## src/rtl/branch_target_predictor.sv

```systemverilog
// Direct-mapped branch target buffer with 2-bit saturating direction counters.
// Optional macro BTB_STATS_EN adds saturating lookup/hit/mispredict counters.
module branch_target_predictor #(
    parameter int XLEN      = 32,
    parameter int ENTRIES   = 16,
    parameter int TAG_WIDTH = 10
) (
    input  logic            clk,
    input  logic            rst,
    input  logic [XLEN-1:0] if_pc,
    input  logic            if_valid,
    output logic            pred_hit,
    output logic            pred_taken,
    output logic [XLEN-1:0] pred_target,
    input  logic            upd_valid,
    input  logic [XLEN-1:0] upd_pc,
    input  logic            upd_jump,
    input  logic            upd_taken,
    input  logic [XLEN-1:0] upd_target,
    input  logic            upd_pred_taken,
    output logic            upd_mispredict
`ifdef BTB_STATS_EN
    ,
    output logic [31:0]     stat_lookups,
    output logic [31:0]     stat_hits,
    output logic [31:0]     stat_mispredicts
`endif
);

    localparam int IDX_W = $clog2(ENTRIES);
    localparam logic [1:0] CTR_SN = 2'b00;
    localparam logic [1:0] CTR_WT = 2'b10;
    localparam logic [1:0] CTR_ST = 2'b11;

    logic [IDX_W-1:0]     if_idx, upd_idx;
    logic [TAG_WIDTH-1:0] if_tag, upd_tag;

    assign if_idx  = if_pc[IDX_W+1:2];
    assign if_tag  = if_pc[IDX_W+TAG_WIDTH+1:IDX_W+2];
    assign upd_idx = upd_pc[IDX_W+1:2];
    assign upd_tag = upd_pc[IDX_W+TAG_WIDTH+1:IDX_W+2];

    logic [ENTRIES-1:0]   valid_q, valid_d;
    logic [TAG_WIDTH-1:0] tag_q    [ENTRIES];
    logic [TAG_WIDTH-1:0] tag_d    [ENTRIES];
    logic [XLEN-1:0]      target_q [ENTRIES];
    logic [XLEN-1:0]      target_d [ENTRIES];
    logic [1:0]           ctr_q    [ENTRIES];
    logic [1:0]           ctr_d    [ENTRIES];
    logic                 upd_hit;

    // Lookup reads only registered state, so a same-cycle update is not visible.
    assign pred_hit       = valid_q[if_idx] && (tag_q[if_idx] == if_tag);
    assign pred_taken     = pred_hit && ctr_q[if_idx][1];
    assign pred_target    = pred_hit ? target_q[if_idx] : '0;
    assign upd_mispredict = upd_valid && (upd_taken != upd_pred_taken);

    // NOTE: every always_comb output gets a default first so no path leaves it unassigned (no latch).
    always_comb begin
        valid_d  = valid_q;
        tag_d    = tag_q;
        target_d = target_q;
        ctr_d    = ctr_q;
        upd_hit  = valid_q[upd_idx] && (tag_q[upd_idx] == upd_tag);
        if (upd_valid && !rst) begin
            if (upd_hit) begin
                if (upd_jump) begin
                    ctr_d[upd_idx] = CTR_ST;
                end else if (upd_taken) begin
                    ctr_d[upd_idx] = (ctr_q[upd_idx] == CTR_ST) ? CTR_ST : ctr_q[upd_idx] + 2'b01;
                end else begin
                    ctr_d[upd_idx] = (ctr_q[upd_idx] == CTR_SN) ? CTR_SN : ctr_q[upd_idx] - 2'b01;
                end
                if (upd_taken) begin
                    target_d[upd_idx] = upd_target;
                end
            end else if (upd_taken) begin
                valid_d[upd_idx]  = 1'b1;
                tag_d[upd_idx]    = upd_tag;
                target_d[upd_idx] = upd_target;
                ctr_d[upd_idx]    = upd_jump ? CTR_ST : CTR_WT;
            end
        end
    end

    // NOTE: sequential state uses non-blocking assignments so all flops sample pre-edge values.
    always_ff @(posedge clk) begin
        if (rst) begin
            valid_q <= '0;
            for (int i = 0; i < ENTRIES; i++) begin
                ctr_q[i] <= CTR_SN;
            end
        end else begin
            valid_q <= valid_d;
            ctr_q   <= ctr_d;
        end
    end

    // NOTE: tag/target storage is not reset; an entry is meaningless until its valid bit is set.
    always_ff @(posedge clk) begin
        tag_q    <= tag_d;
        target_q <= target_d;
    end

`ifdef BTB_STATS_EN
    logic [31:0] lookups_q, lookups_d;
    logic [31:0] hits_q, hits_d;
    logic [31:0] mispredicts_q, mispredicts_d;

    always_comb begin
        lookups_d     = lookups_q;
        hits_d        = hits_q;
        mispredicts_d = mispredicts_q;
        if (if_valid && (lookups_q != '1)) lookups_d = lookups_q + 32'd1;
        if (if_valid && pred_hit && (hits_q != '1)) hits_d = hits_q + 32'd1;
        if (upd_mispredict && (mispredicts_q != '1)) mispredicts_d = mispredicts_q + 32'd1;
    end

    always_ff @(posedge clk) begin
        if (rst) begin
            lookups_q     <= '0;
            hits_q        <= '0;
            mispredicts_q <= '0;
        end else begin
            lookups_q     <= lookups_d;
            hits_q        <= hits_d;
            mispredicts_q <= mispredicts_d;
        end
    end

    assign stat_lookups     = lookups_q;
    assign stat_hits        = hits_q;
    assign stat_mispredicts = mispredicts_q;

    logic unused_bits;
    assign unused_bits = ^{if_pc, upd_pc};
`else
    logic unused_bits;
    assign unused_bits = ^{if_pc, upd_pc, if_valid};
`endif

endmodule

```

## config.mk

```make
export PLATFORM = asap7
export DESIGN_NAME = branch_target_predictor
export DESIGN_NICKNAME = d
export VERILOG_FILES = /design/src/rtl/branch_target_predictor.sv
export SDC_FILE = /design/constraint.sdc
export NUM_CORES = 1
export LEC_CHECK = 0
export BUFFER_PORTS_ARGS = -buffer_cell BUFx2_ASAP7_75t_R
export CAP_MARGIN = 5
export CORE_MARGIN = 1
export CORE_UTILIZATION = 45
export CORNER = TC
export CTS_BUF_LIST = BUFx4_ASAP7_75t_R BUFx8_ASAP7_75t_R BUFx16f_ASAP7_75t_R
export CTS_CLUSTER_DIAMETER = 40
export DETAILED_ROUTE_END_ITERATION = 8
export PLACE_DENSITY = 0.62
export SETUP_SLACK_MARGIN = 5.0
export SLEW_MARGIN = 20
export SYNTH_ARGS = -nofsm -noshare
export SYNTH_HDL_FRONTEND = slang
export SYNTH_SLANG_ARGS = --single-unit
```

## constraint.sdc

```tcl
# times in ps, capacitances in fF
create_clock -name clk -period 625 [get_ports clk]
set_clock_uncertainty 10 [all_clocks]
set_input_delay 31.25 -clock clk [delete_from_list [all_inputs] [get_ports clk]]
set_output_delay 31.25 -clock clk [all_outputs]
set_load 1 [all_outputs]
```

==> results of run 1 <==
[area by class of cell]
cell class	instances	area, um2
clock buffer	59	15.4
clock inverter	10	1.68
fill	6304	629
inverter	409	18.0
multi-input combinational	3025	287
sequential	720	210
tap	321	9.36
timing repair buffer	368	31.2
[cells by family after synthesis]
kind of cell,Yosys count,share of synthesized area
simple gates,1620,0.263
flops,720,0.385
xor+xnor,16,0.00470
fa+ha+maj,1,0.000240
buf+inv,817,0.0897
compound gates,1388,0.258
[worst reg2reg max path: cells and delay by family (launching register included)]
family,cells,stage delay [ps]
buf+inv,2,88
simple gates,5,192
compound gates,4,150
flops,1,64
[power groups by stage]
stage / clock (mW) / sequential [mW] / combinational, mW
after floorplan: 0 / 2.03 / 0.834
after detailed placement: 0 / 2.04 / 0.903
final: 1.03 / 2.00 / 0.941
after global placement: 0 / 2.04 / 0.898
after global routing: 1.07 / 2.01 / 0.990
after CTS: 1.03 / 2.00 / 0.936
[routing by layer]
metal / vias to the layer above / routed length (um) / GRT usage
M7: - / 1 / 0
M6: 3 / 2 / 0
M5: 5 / 209 / 0.0144
M4: 163 / 946 / 0.0144
M3: 1751 / 6400 / 0.234
M2: 21700 / 5270 / 0.270
M1: 15300 / - / -
[state kept, by name (all words and copies together) (netlist names)]
signal,flops
ctr_q,32
tag_q,160
target_q,512
valid_q,16
[path summary, 6_finish.rpt]
| check | slack, ps | from | end |
|---|---|---|---|
| worst max-delay path | 31 | tag_q[95] | pred_target[29] |
| worst min-delay path | 10 | upd_pc[13] | tag_q[127] |
| worst max register to register | 102 | tag_q[50] | tag_q[124] |
| worst min register to register | 54 | valid_q[3] | valid_q[3] |
[synthesized netlist by cell type, types with 3 or more instances]
library cell	n	area, um2
BUFx6f	6	0.875
NAND2x1	467	40.9
AND2x2	48	4.20
OR3x1	196	17.1
BUFx2	386	28.1
OA21x2	93	9.49
AND3x1	140	12.2
OR4x1	18	1.84
AOI22x1	4	0.583
INVx1	409	17.9
OR2x2	15	1.31
BUFx3	12	1.05
AO21x1	753	65.9
AND5x1	5	0.583
AOI211x1	8	1.40
AOI21x1	26	3.03
NAND3x1	5	0.802
OR5x1	8	0.933
OAI22x1	4	0.583
NOR2x1	698	61.1
XNOR2x2	15	2.41
AOI221x1	4	0.816
OAI21x1	19	2.22
BUFx12f	4	1.05
DFFHQNx1	720	210
OA211x2	436	50.9
AND4x1	12	1.22
AO32x2	10	1.31
OA33x2	5	0.729
AO32x1	12	1.40
AO221x1	3	0.437
NOR3x1	8	1.28
OA31x2	8	1.75
[timing repair]
item,CTS,global route
resized for setup,1,0
hold buffers,169,0
setup endpoints to repair,2,0
endpoints found under the hold margin,700,0
[per-stage QoR]
stage / power [mW] / utilization / hold WS, ps
2_1_floorplan: 2.86 / - / 29.5
3_3_place_gp: 2.94 / 0.452 / 52.8
3_5_place_dp: 2.95 / 0.452 / 52.6
4_1_cts: 3.97 / 0.476 / 0.548
5_1_grt: 4.08 / 0.476 / 3.26
6_report: 3.97 / 0.476 / 9.66
==> flow_metrics.py, run 1 <==
metrics = {
    "run_status": {
        "status": "finished with violations",
        "violations": "max-slew violations",
    },
    "timing": {
        "slew_headroom": -0.133,
        "setup_viol": 0,
        "drv_slew": 42,
        "tns_ps": 0,
        "rsz0062_at_grt": "no",
        "worst_pin_slew_ps": 363,
        "fin_crit_ps": 594,
        "hold_viol_final": 0,
        "fmax_mhz": 1680,
        "finalCritPeriodShare": 0.950,
        "fin_ws_ps": 31.3,
    },
    "logic_synthesis": {
        "async_reset_ff_frac": 0,
        "yosysSeqAreaShare": 0.385,
        "syn_area_per_cell_um2": 0.120,
        "synth_ff_type": "DFFHQNx1",
        "syn_nets": 4665,
        "netlist_area_um2": 546,
        "yosys_warnings": 1,
        "ys_types": 37,
        "ys_ff_latch": 720,
        "synth_cells": 4562,
    },
    "layout": {
        "final_area_um2": 573,
        "antenna_cells": 0,
        "instances_no_fill": 4912,
        "final_common_cell": "AO21x1",
        "layout_common_cells": "753 x AO21x1, 720 x DFFHQNx1, 698 x NOR2x1",
        "area_delta_synth_final_pct": 4.86,
        "final_nets": 4669,
        "drive_above_1_share": 0.234,
    },
    "critical_path": {
        "arrival_ps": 552,
        "slowest_stage": "DFFHQNx1",
        "cpMostUsedCell": "OA21x2",
        "r2r_cells": 11,
        "cpPeakStageDelay_ps": 65,
        "cp_num_cells": 12,
        "worstPathRequired_ps": 584,
        "critPathBufInv": 2,
        "crit_path_cell_trace": "NAND2x1 > OA211x2 > OR3x1 > OA21x2 > AO21x1 > XNOR2x2 > AND4x1 > AND5x1 > AND4x2 > BUFx6f > OA21x2 > BUFx2",
        "end_kind": "output port",
        "cp_top_family": "simple AND/OR/NAND/NOR gates",
        "start_kind": "flop",
        "cp_max_fo": 13,
        "crit_type": "flop to output port",
    },
    "power_and_ir_drop": {
        "ir_drop_mv": 2.63,
        "combPwrFrac": 0.237,
        "pwr-share-seq": 0.504,
        "leakagePower_nw": 465,
        "p_switching_mw": 1.10,
        "internal_power_mw": 2.86,
        "power_density_nw_per_um2": 6930,
        "swShare": 0.278,
        "power_frac_clock": 0.258,
    },
    "flow_run": {
        "max_cap_violations": 0,
    },
    "place": {
        "place_ws_ps": 34.0,
        "dp_cells": 4673,
        "gp_congestion": 0.573,
        "dpl_cell_area_um2": 543,
        "io_buffers": 100,
        "dp_hpwl_um": 7600,
    },
    "routing": {
        "drc_errors": 0,
        "detail_route.wl_per_cell_um": 2.61,
        "first_pass_iters": 4,
        "ant_nets": 0,
        "vias": 38900,
        "drt_iter0_markers": 946,
        "via_per_inst": 7.91,
        "wirelength_um": 12800,
    },
    "clock_tree": {
        "ctsHtreeMaxLevel": 2,
        "cts_sinks": 720,
        "cts_tree": "built",
        "post-cts-setup-buffer-count": 0,
        "cts-root-buf": "BUFx8",
        "numCtsBuffers": 42,
        "clk_latency_ps": 107,
        "cts_buffer_depth": 3,
        "clk_pin_slew_ps": 18,
    },
    "floorplan": {
        "io_pins": 138,
        "core_um2": 1200,
        "die_w_um": 36.8,
        "die_h_um": 36.8,
        "dieArea_um2": 1360,
        "start_util": 0.454,
        "rows": 128,
    },
    "global_routing": {
        "grt_pass1_vias": 33500,
        "grt-ovfl-total": 0,
        "grt_usage": 0.110,
        "grt_pass1_wl_um": 19000,
        "grt_max_degree": 132,
    },
    "worst_hold_path": {
        "hold_class": "input port to flop",
        "min_path_cells": 5,
    },
}
No activity file was read; power rests on OpenSTA's default activity.
==> inputs of run 2 (changes only) <==
CORE_ASPECT_RATIO = 1.75   (was unset)
==> flow_metrics.py, run 2 (synthesis gave the netlist of run 1 again) <==
metrics = {
    "layout": {
        "final_nets": 4588,
        "largest_register_ffs": 512,
        "final_common_cell": "AO21x1",
        "drive_above_1_share": 0.220,
        "layout_common_cells": "753 x AO21x1, 720 x DFFHQNx1, 698 x NOR2x1",
        "utilization": 0.472,
        "area_delta_synth_final_pct": 4.38,
        "largest-register": "target_q",
        "seqCellArea_um2": 210,
        "top_regs": "target_q: 512 flops, tag_q: 160 flops, ctr_q: 32 flops",
        "multi_input_area_um2": 287,
        "fill_cells": 6383,
        "antenna_cells": 0,
    },
    "clock_tree": {
        "cts_tree": "built",
        "clk_pin_slew_ps": 20,
        "cts_buffer_depth": 3,
        "cts-root-buf": "BUFx16f",
        "cts_sinks": 720,
        "numCtsBuffers": 38,
        "ctsHtreeMaxLevel": 2,
        "postCtsResizedCells": 0,
        "clk_latency_ps": 83,
    },
    "critical_path": {
        "r2r_cells": 11,
        "critPathBufInv": 2,
        "crit_path_cell_trace": "NAND2x1 > OA211x2 > OR3x1 > AND3x1 > AO21x1 > XNOR2x2 > AND4x1 > AND5x1 > AND4x1 > BUFx6f > OA21x2 > BUFx2",
        "reg2reg_to": "ctr_q[15]",
        "regToRegSetupSlack_ps": 96,
        "cpPeakStageDelay_ps": 65,
        "start_kind": "flop",
        "cp_num_cells": 12,
        "regToRegStartpoint": "tag_q[50]",
        "cpMostUsedCell": "AND4x1",
        "worstPathRequired_ps": 584,
        "end_kind": "output port",
        "crit_type": "flop to output port",
        "slowest_stage": "DFFHQNx1",
        "crit_start": "tag_q[42]",
        "arrival_ps": 543,
        "cp_max_fo": 26,
        "cp_top_family": "simple AND/OR/NAND/NOR gates",
        "cp-endpoint": "pred_target[9]",
    },
    "timing": {
        "setup_viol": 0,
        "tns_ps": 0,
        "fin_ws_ps": 41.2,
        "rsz0062_at_grt": "no",
        "worst_pin_slew_ps": 247,
        "hold_viol_final": 0,
        "slew_headroom": 0.229,
        "fmax_mhz": 1710,
        "drv_slew": 0,
        "finalCritPeriodShare": 0.934,
        "fin_crit_ps": 584,
    },
    "power_and_ir_drop": {
        "internal_power_mw": 2.82,
        "p_switching_mw": 1.09,
        "power_density_nw_per_um2": 6850,
        "finalPower_mw": 3.91,
        "ir_drop_mv": 3.75,
        "power_frac_clock": 0.251,
        "pwr-share-seq": 0.512,
        "leakagePower_nw": 460,
        "combPwrFrac": 0.237,
        "swShare": 0.279,
    },
    "routing": {
        "via_per_inst": 7.84,
        "wirelength_um": 13400,
        "wl_m4_um": 871,
        "drt_iter0_markers": 941,
        "vias": 38700,
        "first_pass_iters": 6,
        "wl_m2_um": 4910,
        "ant_nets": 0,
        "wl_m3_um": 7270,
        "drc_errors": 0,
        "detail_route.wl_per_cell_um": 2.71,
    },
    "global_routing": {
        "grt_usage": 0.114,
        "grt-ovfl-total": 0,
        "grt_pass1_wl_um": 19500,
        "grt_max_degree": 181,
        "grt_pass1_vias": 33700,
    },
    "floorplan": {
        "start_util": 0.452,
        "die_w_um": 28.3,
        "core_um2": 1210,
        "die_h_um": 48.1,
        "rows": 170,
        "io_pins": 138,
        "dieArea_um2": 1360,
    },
    "place": {
        "io_buffers": 100,
        "dp_hpwl_um": 8430,
        "gp_congestion": 0.636,
        "place_ws_ps": 26.8,
    },
    "flow_run": {
        "max_cap_violations": 0,
    },
    "worst_hold_path": {
        "hold_class": "input port to flop",
    },
    "run_status": {
        "status": "finished clean",
    },
}
run 2: cell types whose count changed in the layout (fill, tap and decap cells not counted), moves of 3 or more:
cell,before,now
BUFx2,265,189
BUFx3,68,60
BUFx4,9,5
BUFx6f,29,32
BUFx8,12,6
INVx2,3,9
run 2: worst min path at each step:
stage | start | to | slack, ps | cells after the start
detailed placement | valid_q[14] | valid_q[14] | 52 | 1
finish | upd_target[1] | target_q[289] | 9 | 3
CTS | upd_target[3] | target_q[259] | 0.6 | 3
global route | upd_target[3] | target_q[355] | 4 | 3
global placement | valid_q[14] | valid_q[14] | 52 | 1
floorplan | upd_target[13] | target_q[237] | 29 | 1
run 2: per-stage QoR:
stage / std cells / area [um2] / hold WS [ps]
global placement: 4774 / 546 / 52.1
floorplan: 4562 / 546 / 29.5
global route: 4937 / 570 / 4.38
detailed placement: 4774 / 546 / 51.9
CTS: 4933 / 568 / 0.637
finish: 4937 / 570 / 8.61
run 2: power by group through the flow:
stage | sequential [mW] | clock, mW | combinational, mW
finish | 2.00 | 0.981 | 0.926
global route | 2.01 | 1.03 | 0.974
CTS | 2.00 | 0.990 | 0.921
detailed placement | 2.04 | 0 | 0.904
global placement | 2.04 | 0 | 0.899
floorplan | 2.03 | 0 | 0.834
run 2: repair_timing:
action,4_1_cts,5_1_grt
endpoints found under the hold margin,675,0
hold buffers,93,0
setup buffers,0,0
run 2: routing by layer:
metal  global-route usage  share of wire  vias up
M2                  0.246           0.37    21800
M7                      0              0        -
M5                 0.0218          0.026        0
M6                      0              0        0
M3                  0.263           0.54     1667
M1                      -              -    15100
M4                 0.0162          0.065      165
run 2: worst min-delay path, delay by kind of cell:
family	cells	cell delay, ps
buf+inv	2	53
compound gates	1	29
run 2: area by class of cell:
| type | count | share of cell area |
|---|---|---|
| timing repair buffer | 291 | 0.0467 |
| clock buffer | 50 | 0.0249 |
| inverter | 409 | 0.0315 |
| tap | 426 | 0.0218 |
| clock inverter | 16 | 0.00297 |
| sequential | 720 | 0.368 |
| multi-input combinational | 3025 | 0.504 |
